<file path="src/rtl/rr_arb_pkg.sv">
// Shared types and helpers for the round-robin hold arbiter.
package rr_arb_pkg;

  typedef enum logic {
    IDLE = 1'b0,
    BUSY = 1'b1
  } arb_state_e;

  function automatic int unsigned idx_w(input int unsigned n);
    return (n <= 2) ? 1 : $clog2(n);
  endfunction

endpackage

</file>
<file path="src/rtl/rr_pick.sv">
// Combinational round-robin picker: first set request at or after ptr, wrapping.
module rr_pick #(
  parameter int unsigned N  = 8,
  parameter int unsigned IW = 3
) (
  input  logic [N-1:0]  req,
  input  logic [IW-1:0] ptr,
  output logic [N-1:0]  win_oh,
  output logic [IW-1:0] win_idx
);

  logic [2*N-1:0] dbl;
  logic [2*N-1:0] base;
  logic [2*N-1:0] sel;

  // Subtracting the pointer bit from the doubled request clears the lowest
  // request at/above ptr; AND-NOT isolates exactly that bit in either half.
  assign dbl    = {req, req};
  assign base   = (2*N)'(1) << ptr;
  assign sel    = dbl & ~(dbl - base);
  assign win_oh = sel[N-1:0] | sel[2*N-1:N];

  always_comb begin
    win_idx = '0;
    for (int unsigned i = 0; i < N; i++) begin
      if (win_oh[i]) win_idx = win_idx | IW'(i);
    end
  end

endmodule

</file>
<file path="src/rtl/rr_hold_arbiter.sv">
// Round-robin arbiter with transaction hold; owner keeps grant until done or req drop.
// Optional owner preemption after HOLD_MAX contended cycles: RR_HOLD_ARBITER_TIMEOUT_EN.
module rr_hold_arbiter
  import rr_arb_pkg::*;
#(
  parameter  int unsigned N        = 8,
  parameter  int unsigned HOLD_MAX = 16,
  localparam int unsigned IW       = idx_w(N)
) (
  input  logic          clk,
  input  logic          rst,
  input  logic [N-1:0]  req,
  input  logic [N-1:0]  done,
  output logic [N-1:0]  grant,
  output logic          grant_vld,
  output logic [IW-1:0] grant_id,
  output logic          timeout
);

  arb_state_e    state_q, state_d;
  logic [N-1:0]  grant_q, grant_d;
  logic [IW-1:0] grant_id_q, grant_id_d;
  logic [IW-1:0] ptr_q, ptr_d;
  logic          vld_q;

  logic [IW-1:0] nxt_ptr;
  logic          owner_rel;
  logic          rel;
  logic [N-1:0]  pick_req;
  logic [IW-1:0] pick_ptr;
  logic [N-1:0]  win_oh;
  logic [IW-1:0] win_idx;

  assign nxt_ptr   = (grant_id_q == IW'(N-1)) ? '0 : grant_id_q + IW'(1);
  assign owner_rel = (|(done & grant_q)) || !(|(req & grant_q));

  // In BUSY the picker pre-computes the successor with the owner masked off,
  // so a release can hand over without an idle cycle.
  assign pick_req = (state_q == BUSY) ? (req & ~grant_q) : req;
  assign pick_ptr = (state_q == BUSY) ? nxt_ptr : ptr_q;

  rr_pick #(
    .N  (N),
    .IW (IW)
  ) u_pick (
    .req     (pick_req),
    .ptr     (pick_ptr),
    .win_oh  (win_oh),
    .win_idx (win_idx)
  );

`ifdef RR_HOLD_ARBITER_TIMEOUT_EN
  localparam int unsigned CW = $clog2(HOLD_MAX) + 1;
  logic [CW-1:0] cnt_q, cnt_d;
  logic          to_q, to_d;
  logic          others_wait;

  assign others_wait = |(req & ~grant_q);
`else
  logic unused_hold_max;
  assign unused_hold_max = (HOLD_MAX < 2);
`endif

  always_comb begin
    state_d    = state_q;
    grant_d    = grant_q;
    grant_id_d = grant_id_q;
    ptr_d      = ptr_q;
    rel        = 1'b0;
`ifdef RR_HOLD_ARBITER_TIMEOUT_EN
    cnt_d      = cnt_q;
    to_d       = 1'b0;
`endif
    case (state_q)
      IDLE: begin
        if (|req) begin
          grant_d    = win_oh;
          grant_id_d = win_idx;
          state_d    = BUSY;
`ifdef RR_HOLD_ARBITER_TIMEOUT_EN
          cnt_d      = '0;
`endif
        end
      end
      BUSY: begin
        rel = owner_rel;
`ifdef RR_HOLD_ARBITER_TIMEOUT_EN
        if (!rel && others_wait) begin
          if (cnt_q == CW'(HOLD_MAX - 1)) begin
            rel  = 1'b1;
            to_d = 1'b1;
          end else begin
            cnt_d = cnt_q + CW'(1);
          end
        end
`endif
        if (rel) begin
          ptr_d = nxt_ptr;
`ifdef RR_HOLD_ARBITER_TIMEOUT_EN
          cnt_d = '0;
`endif
          if (|pick_req) begin
            grant_d    = win_oh;
            grant_id_d = win_idx;
          end else begin
            grant_d = '0;
            state_d = IDLE;
          end
        end
      end
      default: state_d = IDLE;
    endcase
  end

  always_ff @(posedge clk) begin
    if (rst) begin
      state_q    <= IDLE;
      grant_q    <= '0;
      grant_id_q <= '0;
      ptr_q      <= '0;
      vld_q      <= 1'b0;
    end else begin
      state_q    <= state_d;
      grant_q    <= grant_d;
      grant_id_q <= grant_id_d;
      ptr_q      <= ptr_d;
      vld_q      <= |grant_d;
    end
  end

`ifdef RR_HOLD_ARBITER_TIMEOUT_EN
  always_ff @(posedge clk) begin
    if (rst) begin
      cnt_q <= '0;
      to_q  <= 1'b0;
    end else begin
      cnt_q <= cnt_d;
      to_q  <= to_d;
    end
  end

  assign timeout = to_q;
`else
  assign timeout = 1'b0;
`endif

  assign grant     = grant_q;
  assign grant_vld = vld_q;
  assign grant_id  = grant_id_q;

endmodule
</file>
<file path="config.mk">
export PLATFORM = ihp-sg13g2
export DESIGN_NAME = rr_hold_arbiter
export DESIGN_NICKNAME = d
export VERILOG_FILES = /design/src/rtl/rr_arb_pkg.sv /design/src/rtl/rr_pick.sv /design/src/rtl/rr_hold_arbiter.sv
export SDC_FILE = /design/constraint.sdc
export NUM_CORES = 1
export LEC_CHECK = 0
export BUFFER_PORTS_ARGS = -buffer_cell sg13g2_buf_1
export CAP_MARGIN = 20
export CORE_UTILIZATION = 58
export CTS_CLUSTER_SIZE = 7
export DETAILED_ROUTE_END_ITERATION = 8
export HOLD_SLACK_MARGIN = 0.1
export PLACE_DENSITY = 0.84
export SYNTH_ARGS = -nofsm -noshare
export SYNTH_HDL_FRONTEND = slang
export SYNTH_SLANG_ARGS = --single-unit
export TNS_END_PERCENT = 5
</file>
<file path="constraint.sdc">
create_clock -name clk -period 2.1 [get_ports clk]
set_input_delay 0.42 -clock clk [delete_from_list [all_inputs] [get_ports clk]]
set_output_delay 0.42 -clock clk [all_outputs]
set_load 0.02 [all_outputs]
</file>
==> metrics.md, run 1 <==
| Metric | Value |
|---|---|
| Int Power | between 0.0008 and 0.0009 W |
| Max Fclk | approximately 0.5 GHz |
| Largest net degree at the start of global routing | 9 |
| Clk Latency, worst-skew pair | around 0.19 ns |
| GRT Util Overall | 9.34% |
| Sequential power share | between 40% and 50% |
| Max-slew headroom | 85.8% |
| Comb pwr share | a little under half |
| Yosys top cell area share | 26.0% |
| Min-Delay Endpoint | ptr_q[2] |
| DRC violations left | 0 |
| Routability cong. | 0.587 |
| H-tree depth | 2 |
| Metal2 Wirelength | 3640 um |
| Initial Util | 62.1% |
| Post-synth top area cell | dfrbpq_1 |
| Io pins | 31 |
| Mean Syn Cell Area | roughly 13 um2 |
| Final worst-path cycle share | 93.2% |
| Synthesis Warnings | 1 |
| Switching share of power | between 30% and 40% |
| Min Tclk post-route | between 1.5 and 2 ns |
| Post-synthesis sequential area ratio | between 20 and 30% |
| Worst hold path class | reg2reg |
| Max layer used | Metal5 |
| TAP cells | 0 |
| Crit path capture type | flop |
| Unique masters post-synth | 35 |
| Final wirelength | 7430 um |
| Hpwl dp | 6040 um |
| NetSw | between 0.0005 and 0.0006 W |
| Setup violations, final | 0 |
| Hold depth | 2 |
| Reg2reg path depth | 9 |
| Drt via density | about 6.7 |
| Drt first pass iters | 4 |
| Fin Clk Skew | roughly 0.0036 ns |
| R2r startpoint | grant_id[0] |
| Rows | 18 |
| Syn Std Cell Area | roughly 0.003 mm2 |
| R2R setup slack | between 0.1 and 0.15 ns |
| Metal4 WL post-DR | between 500 and 600 um |
| Maxcap violations | 0 |
| Synth area leaders | dfrbpq_1, a22oi_1, a221oi_1 |
| Cell area power density | between 300 and 400 mW/mm2 |
| Antenna-violating nets left | 0 |
| DRT iter0 DRCs | 236 |
| CTS tree | built |
| Critical Path RT | about 2.1 ns |
| Worst EP arrival | 2.00 ns |
| Outcome | finished, final reports clean |
| N_diodes | 0 |
| Initial antenna violation count | 0 |
| Max-fanout violation count | 0 |
| DIE WIDTH | 107 um |
| Buffers & Inverters on Critical Path | 0 |
| Mapped Cells | 240 |
| DR WL/cell | 24.8 um |
| Worst-Margin Slew | between 0.3 and 0.4 ns |
| Clock power frac | between 10% and 20% |
| Die outline height | about 110 um |
| Worst-case clock buffer depth | 2 |
| Clock sink count | 16 |
| Area Overhead vs Synth | 13.0% |
| FF-to-FF End | grant_id[1] |
| Root Driver | buf_4 |
| First-pass GRT wire length | 11800 um |
| Number of synthesized register bits | 16 |
| Share of cells above drive strength 1 | 5.67% |
| Startpoint types | flop |
| WS Path Type | reg2reg |
| Layout Nets | between 300 and 400 |
| CP cell instances | and2_1 -> mux2_2 -> a221oi_1 -> o21ai_1 -> a21o_1 -> a21o_2 -> o21ai_1 -> nor4_1 -> a221oi_1 |
| Clock slew at reported path FFs | 0.04 ns |
| Final count of hold timing violations | 0 |
| Overall Power | between 0.001 and 0.0015 W |
| Core area | 0.00487 mm2 |
| Worst-path maximum fanout | 7 |
| DR vias | approximately 2000 |
| Max-slew violations | 0 |
| Vias in the first global route | ~2000 |
| Delay-heaviest family, CP | compound AO/OA/AOI/OAI gates |
| Metal3 routed WL | ~3200 um |
| Port Buffers | 29 |
| Global route overflow | 0 |
| CP max stage delay | 0.26 ns |
| Critical path's slowest cell | dfrbpq_1 |
| CTS buffer count | 5 |
| Worst hold start | ptr_q[2] |
| Layout filler cell count | between 200 and 300 |
| Die area | 0.0115 mm2 |
| Setup TNS | 0 ns |
| Peak supply drop | 3.09 mV |
| Cell leakage power | 103 nW |
-- worst min-delay path: stages, from the launching register on --
cell	delay [ns]
dfrbpq_1	0.20
nor2b_1	0.07
nor3_1	0.04
-- worst max-delay path by stage --
stage	slack (ns)	start	cells after the start	end
3_5_place_dp	0.06	req[3]	10	grant_id[2]
5_1_grt	-0.007	state_q	10	grant_id[2]
3_3_place_gp	0.06	req[3]	10	grant_id[2]
6_report	0.14	grant_id[0]	9	grant_id[1]
2_1_floorplan	0.18	req[2]	9	grant_id[1]
4_1_cts	0.17	grant_id[0]	9	grant_id[1]
-- power groups by stage --
stage	Sequential (W)	Clock [W]	Combinational (W)
global placement	0.000574	0	0.000601
floorplan	0.000583	0	0.000448
detailed placement	0.000575	0	0.000612
finish	0.000571	0.000161	0.000629
global route	0.000579	0.000179	0.000694
CTS	0.000571	0.000166	0.000616
-- registers in the layout (all words and copies together), names as in the netlist --
register and cells:
grant 8, grant_id 3, ptr_q 3, grant_vld 1, state_q 1
-- Yosys cell counts --
| master | number |
|---|---|
| buf_8 | 3 |
| nor2_1 | 19 |
| xnor2_1 | 2 |
| a21oi_1 | 16 |
| nor2b_1 | 15 |
| a21o_1 | 8 |
| tiehi | 1 |
| inv_1 | 10 |
| mux2_2 | 1 |
| inv_8 | 1 |
| nand2_1 | 29 |
| nand2_2 | 2 |
| and3_1 | 1 |
| buf_16 | 1 |
| nor3_1 | 6 |
| a22oi_1 | 22 |
| nand3b_1 | 3 |
| or2_1 | 3 |
| a21o_2 | 2 |
| a221oi_1 | 15 |
| or3_1 | 1 |
| and2_2 | 1 |
| dfrbpq_1 | 16 |
| and4_1 | 2 |
| nand2b_1 | 7 |
| nand3_1 | 6 |
| nand4_1 | 5 |
| nor4_1 | 2 |
| buf_1 | 5 |
| nor2b_2 | 1 |
| and3_2 | 2 |
| tielo | 1 |
| and2_1 | 10 |
| o21ai_1 | 19 |
| xor2_1 | 2 |
-- metrics by stage --
stage	utilization [%]	hold slack (ns)	cell area, um2	setup WS (ns)	instances
4_1_cts	69.5	0.338	3380	0.169	297
3_3_place_gp	68.0	0.323	3310	0.0579	292
6_report	70.1	0.342	3410	0.142	300
5_1_grt	70.1	0.370	3410	-0.00745	300
2_1_floorplan	-	0.299	3130	0.178	255
3_5_place_dp	68.0	0.327	3310	0.0638	292
-- layer usage --
layer	up-vias	global-route usage (%)
Metal1	992	-
Metal2	912	23.5
Metal3	101	14.5
Metal4	5	0.426
Metal5	-	0
-- cell usage in the layout (no fill, tap or decap), drive strengths merged, types with 3 or more instances in the layout --
cell / instances
buf: 54
nand2: 31
a22oi: 22
nor2: 19
o21ai: 19
dfrbpq: 16
tiehi: 16
nor2b: 16
a21oi: 16
a221oi: 15
inv: 11
and2: 11
a21o: 10
nand2b: 7
nand3: 6
nor3: 6
nand4: 5
or2: 3
nand3b: 3
and3: 3
-- final cells by class --
class | instances | area (um2) | share of cell area (%)
Clock buffer | 5 | 72.6 | 2.13
Multi-Input combinational cell | 202 | 2000 | 58.7
Sequential cell | 16 | 784 | 23.0
Tie cell | 17 | 123 | 3.62
Timing Repair Buffer | 49 | 357 | 10.5
Inverter | 11 | 72.6 | 2.13
-- logic make-up (layout without fill, tap and decap cells) --
logic type,Yosys count,after routing,synth area share [%]
buffers and inverters,20,65,7.45
AND/OR/NAND/NOR,115,115,33.6
flip-flops,16,16,26.0
other,2,17,0.481
multiplexers,1,1,0.661
XOR/XNOR,4,4,1.92
AO/OA/AOI/OAI,82,82,30.0
-- what timing repair did --
action	4_1_cts	5_1_grt
setup buffers	0	3
resized for setup	0	2
hold buffers	0	0
setup endpoints to repair	0	1
Note: power is estimated with default switching activity, not from simulation.
==> run 2: changes to the inputs <==
--- a/config.mk
+++ b/config.mk
@@ -5,13 +5,15 @@
 export SDC_FILE = /design/constraint.sdc
 export NUM_CORES = 1
 export LEC_CHECK = 0
+export ABC_CLOCK_PERIOD_IN_PS = 2100
 export BUFFER_PORTS_ARGS = -buffer_cell sg13g2_buf_1
 export CAP_MARGIN = 20
-export CORE_UTILIZATION = 58
+export CORE_UTILIZATION = 60
+export CTS_BUF_LIST = sg13g2_buf_2
 export CTS_CLUSTER_SIZE = 7
 export DETAILED_ROUTE_END_ITERATION = 8
 export HOLD_SLACK_MARGIN = 0.1
-export PLACE_DENSITY = 0.84
+export PLACE_DENSITY = 0.87
 export SYNTH_ARGS = -nofsm -noshare
 export SYNTH_HDL_FRONTEND = slang
 export SYNTH_SLANG_ARGS = --single-unit
==> metrics.md, run 2 (synthesized netlist as in run 1, its figures left out) <==
| Metric | Value |
|---|---|
| Outcome | finished, final reports clean |
| Sequential power share | between 40% and 50% |
| Final worst-path cycle share | between 90% and 100% |
| DR vias | around 2100 |
| Commonest cells after routing, fill and taps aside | buf_1, nand2_1, a22oi_1, nor2_1, o21ai_1 |
| Port Buffers | 29 |
| Metal2 Wirelength | between 3000 and 4000 um |
| RSZ-0062 raised after global routing | no |
| Root Driver | buf_2 |
| Antenna-violating nets left | 0 |
| Switching share of power | 39.8% |
| Io pins | 31 |
| Startpoint types | primary input |
| Final Core Density | 71.2% |
| Crit path capture type | flop |
| Initial Util | between 60 and 70% |
| Post-Layout Cell Count | just over 300 |
| GRT Util Overall | 10.6% |
| Metal3 routed WL | about 3400 um |
| Worst slack, placed | -0.00809 ns |
| Worst-case clock buffer depth | 2 |
| Die outline height | about 110 um |
| PnR worst setup slack | a little under 0.08 ns |
| DRT iter0 DRCs | around 300 |
| DRC violations left | 0 |
| Fin Clk Skew | 0.0106 ns |
| H-tree depth | 2 |
| Max Fclk | 0.495 GHz |
| Initial antenna violation count | 0 |
| DIE WIDTH | around 110 um |
| Max reg flops | 8 |
| N_diodes | 0 |
| Clk Latency, worst-skew pair | about 0.20 ns |
| Max-slew violations | 0 |
| Layout filler cell count | approximately 280 |
| Largest net degree at the start of global routing | 9 |
| Maxcap violations | 0 |
| Core area | around 0.0048 mm2 |
| Int Power | between 0.0008 and 0.0009 W |
| Metal4 WL post-DR | 928 um |
| Worst EP arrival | between 2 and 2.5 ns |
| Drt first pass iters | 4 |
| Layout Nets | 322 |
| Area Overhead vs Synth | 13.1% |
| Worst hold path class | reg2reg |
| Worst-path maximum fanout | 6 |
| Clock slew at reported path FFs | ~0.06 ns |
| Placed instance count | 293 |
| Final count of hold timing violations | 0 |
| Final wirelength | about 8200 um |
| First-pass GRT wire length | 12900 um |
| Vias in the first global route | 2069 |
| NetSw | approximately 0.00054 W |
| Max-fanout violation count | 0 |
| WS Path Type | in2reg |
| Peak supply drop | 5.29 mV |
| Worst-Margin Slew | between 0.3 and 0.4 ns |
| Share of cells above drive strength 1 | around 6.6% |
| Critical Path RT | between 2 and 2.5 ns |
| Drt via density | 6.93 |
| Cell area power density | slightly below 400 mW/mm2 |
| Max-slew headroom | a little under nine tenths |
| Setup violations, final | 0 |
| Die area | approximately 0.011 mm2 |
| Rows | 18 |
| Most common cell after layout, fill and taps aside | buf_1 |
| Cell leakage power | 95.2 nW |
| Global route overflow | 0 |
| DR WL/cell | between 20 and 30 um |
| Min Tclk post-route | ~2.0 ns |
| Comb pwr share | a little under 50% |
| Clock power frac | ~8.9% |
| CTS tree | built |
| TAP cells | 0 |
| Routability cong. | 0.606 |
| Hpwl dp | ~6500 um |
| Hold slack | 0.361 ns |
| Setup TNS | 0 ns |
| CTS buffer count | 5 |
| Clock sink count | 16 |
-- run 2: cell count changes in the layout (fill, tap and decap cells not counted), sizes merged --
| cell | previous run | this run |
|---|---|---|
| buf | 54 | 56 |
-- run 2: power groups by stage --
stage	combinational [W]	sequential, W	clock (W)
final	0.000658	0.000574	0.000120
after floorplan	0.000448	0.000583	0
after global routing	0.000718	0.000582	0.000140
after global placement	0.000610	0.000574	0
after detailed placement	0.000623	0.000578	0
after CTS	0.000628	0.000571	0.000127
-- run 2: per-layer routing --
layer | track usage (%) | share of wire, % | vias to the layer above
Metal1 | - | - | 998
Metal2 | 26.8 | 46 | 919
Metal3 | 15.9 | 41 | 166
Metal4 | 1.01 | 11 | 10
Metal5 | 0 | 0.82 | -
-- run 2: worst paths after layout --
kind / endpoint / start / cells after the start / slack (ns)
worst max-delay path: grant_vld / req[2] / 12 / 0.08
worst min-delay path: ptr_q[2] / ptr_q[2] / 2 / 0.36
worst max register to register: grant_vld / state_q / 12 / 0.14
worst min register to register: ptr_q[2] / ptr_q[2] / 2 / 0.36
-- run 2: layout make-up --
class	instances	area, um2	area share [%]
clock buffers	5	45.4	1.33
multi-input cells	202	2010	58.8
tie cells	17	123	3.61
inverters	11	72.6	2.12
repair buffers	51	381	11.2
flip-flops and latches	16	786	23.0
-- run 2: worst max-delay path: stages --
cell and delay, ns:
buf_1 0.11, or2_1 0.14, a221oi_1 0.20, nand2b_1 0.15, nand4_1 0.18, buf_1 0.16, o21ai_1 0.07, xor2_1 0.17
a221oi_1 0.11, buf_2 0.12, nor4_2 0.16, a21oi_1 0.09
-- run 2: through the flow --
stage | total power [W] | instance area (um2)
after detailed placement | 0.00120 | 3320
after global placement | 0.00118 | 3320
after CTS | 0.00133 | 3360
after floorplan | 0.00103 | 3130
final | 0.00135 | 3420
after global routing | 0.00144 | 3420
-- run 2: what timing repair did --
item                                    4_1_cts  5_1_grt
resized for setup                             0        5
endpoints found under the setup margin        0        4
hold buffers                                  0        0
setup buffers                                 0        4
==> run 3: changes to the inputs <==
--- a/config.mk
+++ b/config.mk
@@ -8,12 +8,14 @@
 export ABC_CLOCK_PERIOD_IN_PS = 2100
 export BUFFER_PORTS_ARGS = -buffer_cell sg13g2_buf_1
 export CAP_MARGIN = 20
-export CORE_UTILIZATION = 60
+export CORE_UTILIZATION = 35
 export CTS_BUF_LIST = sg13g2_buf_2
 export CTS_CLUSTER_SIZE = 7
 export DETAILED_ROUTE_END_ITERATION = 8
+export GPL_ROUTABILITY_DRIVEN = 1
 export HOLD_SLACK_MARGIN = 0.1
-export PLACE_DENSITY = 0.87
+export PLACE_DENSITY = 0.56
+export RECOVER_POWER = 25
 export SYNTH_ARGS = -nofsm -noshare
 export SYNTH_HDL_FRONTEND = slang
 export SYNTH_SLANG_ARGS = --single-unit
==> metrics.md, run 3 (synthesized netlist as in run 1, its figures left out) <==
| Metric | Value |
|---|---|
| Worst-Margin Slew | roughly 0.38 ns |
| Clk Latency, worst-skew pair | between 0.15 and 0.2 ns |
| Final worst-path cycle share | roughly 91% |
| Post-CTS repair timing setup buffer count | 0 |
| Clock slew at reported path FFs | 0.05 ns |
| DR vias | 1949 |
| Final Core Density | 40.4% |
| N_diodes | 0 |
| First-pass GRT wire length | about 12000 um |
| CTS buffer count | 5 |
| Drt via density | roughly 6.5 |
| Initial antenna violation count | 0 |
| Maxcap violations | 0 |
| Core area | roughly 0.0084 mm2 |
| WS Path Type | reg2reg |
| Drt first pass iters | 4 |
| Global route overflow | 0 |
| Critical path's slowest cell | dfrbpq_1 |
| DR WL/cell | ~25 um |
| Cts hold-fix bufs | 0 |
| RSZ-0062 raised after global routing | no |
| Hpwl dp | roughly 6400 um |
| Clock sink count | 16 |
| Commonest cells after routing, fill and taps aside | buf_1, nand2_1, a22oi_1, nor2_1, o21ai_1 |
| Share of cells above drive strength 1 | under 10% |
| Setup TNS | 0 ns |
| PostCTS Resize Cnt | 0 |
| Critical Path RT | between 2 and 2.5 ns |
| Max Fclk | about 0.52 GHz |
| Port Buffers | 29 |
| Worst hold path class | reg2reg |
| Crit path capture type | flop |
| Final wirelength | approximately 7700 um |
| Worst-case clock buffer depth | 2 |
| Area Overhead vs Synth | 12.4% |
| Placed Area | 0.00335 mm2 |
| Final Instance Area | between 0.003 and 0.004 mm2 |
| Max-fanout violation count | 0 |
| Max reg flops | 8 |
| CP cell instances | buf_1 -> inv_8 -> a221oi_1 -> nand2b_1 -> nand4_1 -> a21o_1 -> a21o_2 -> o21ai_1 -> nor4_1 -> a221oi_1 |
| Peak supply drop | approximately 5.7 mV |
| Root Driver | buf_2 |
| Routability cong. | around 0.5 |
| Die outline height | between 100 and 150 um |
| Max-slew violations | 0 |
| Max-slew headroom | approximately 85% |
| Layout Nets | 322 |
| Antenna-violating nets left | 0 |
| TAP cells | 0 |
| Crit path top cell by count | a221oi_1 |
| Die area | roughly 0.016 mm2 |
| Io pins | 31 |
| CP max stage delay | 0.26 ns |
| DRC violations left | 0 |
| Cell leakage power | around 320 nW |
| DIE WIDTH | 128 um |
| Final count of hold timing violations | 0 |
| CTS tree | built |
| Worst-path maximum fanout | 8 |
| Setup violations, final | 0 |
| Initial Util | between 30% and 40% |
| Startpoint types | flop |
| Vias in the first global route | slightly below 2000 |
| H-tree depth | 2 |
| GRT Util Overall | 6.61% |
| Fin Clk Skew | roughly 0.0015 ns |
| Most common cell after layout, fill and taps aside | buf_1 |
| Outcome | finished, final reports clean |
| Min Tclk post-route | about 1.9 ns |
| Rows | 24 |
| Largest net degree at the start of global routing | 9 |
| DRT iter0 DRCs | 158 |
| Worst EP arrival | a little under 2 ns |
| Cell area power density | 389 mW/mm2 |
## run 3: cell count changes in the layout (fill, tap and decap cells not counted)
cell      change
dfrbpq_2      -1
buf_4         -1
nor4_1        +1
buf_1         +1
dfrbpq_1      +1
nor4_2        -1
## run 3: metal layers
layer   up-vias  routed length (um)  GRT usage (%)
Metal1      999                   -              -
Metal2      891                3890           16.5
Metal3       59                3390           10.6
Metal4        0                 389              0
Metal5        -                   0              0
## run 3: cell type report
| class | count | area (um2) |
|---|---|---|
| clock buffers | 5 | 45.4 |
| repair buffers | 51 | 374 |
| multi-input cells | 202 | 2000 |
| inverters | 11 | 72.6 |
| tie cells | 17 | 123 |
| fillers | 578 | 5010 |
| flip-flops and latches | 16 | 784 |
## run 3: where the power goes
group / internal (W) / switching [W]
Sequential: 0.000507 / 0.0000692
Combinational: 0.000254 / 0.000379
Clock: 0.0000470 / 0.0000655
## run 3: path summary, 6_finish.rpt
kind	slack, ns	end	depth (start not counted)	startpoint
worst min-delay path	0.34	ptr_q[2]	2	ptr_q[2]
worst max-delay path	0.19	grant_id[1]	10	state_q
worst min register to register	0.34	ptr_q[2]	2	ptr_q[2]
worst max register to register	0.19	grant_id[1]	10	state_q
## run 3: stage by stage
| step | instances | power, W | setup slack (ns) | hold WS, ns |
|---|---|---|---|---|
| finish | 302 | 0.00132 | 0.187 | 0.343 |
| global route | 302 | 0.00142 | 0.00309 | 0.369 |
| CTS | 302 | 0.00132 | 0.195 | 0.345 |
| detailed placement | 297 | 0.00121 | 0.0709 | 0.332 |
| global placement | 297 | 0.00122 | 0.115 | 0.334 |
| floorplan | 255 | 0.00103 | 0.178 | 0.299 |
## run 3: worst max-delay path: cells and delay by family, from the launching register on
| family | cells | cell delay (ns) |
|---|---|---|
| AO/OA/AOI/OAI | 5 | 0.83 |
| AND/OR/NAND/NOR | 3 | 0.46 |
| flip-flops | 1 | 0.26 |
| buffers and inverters | 2 | 0.21 |
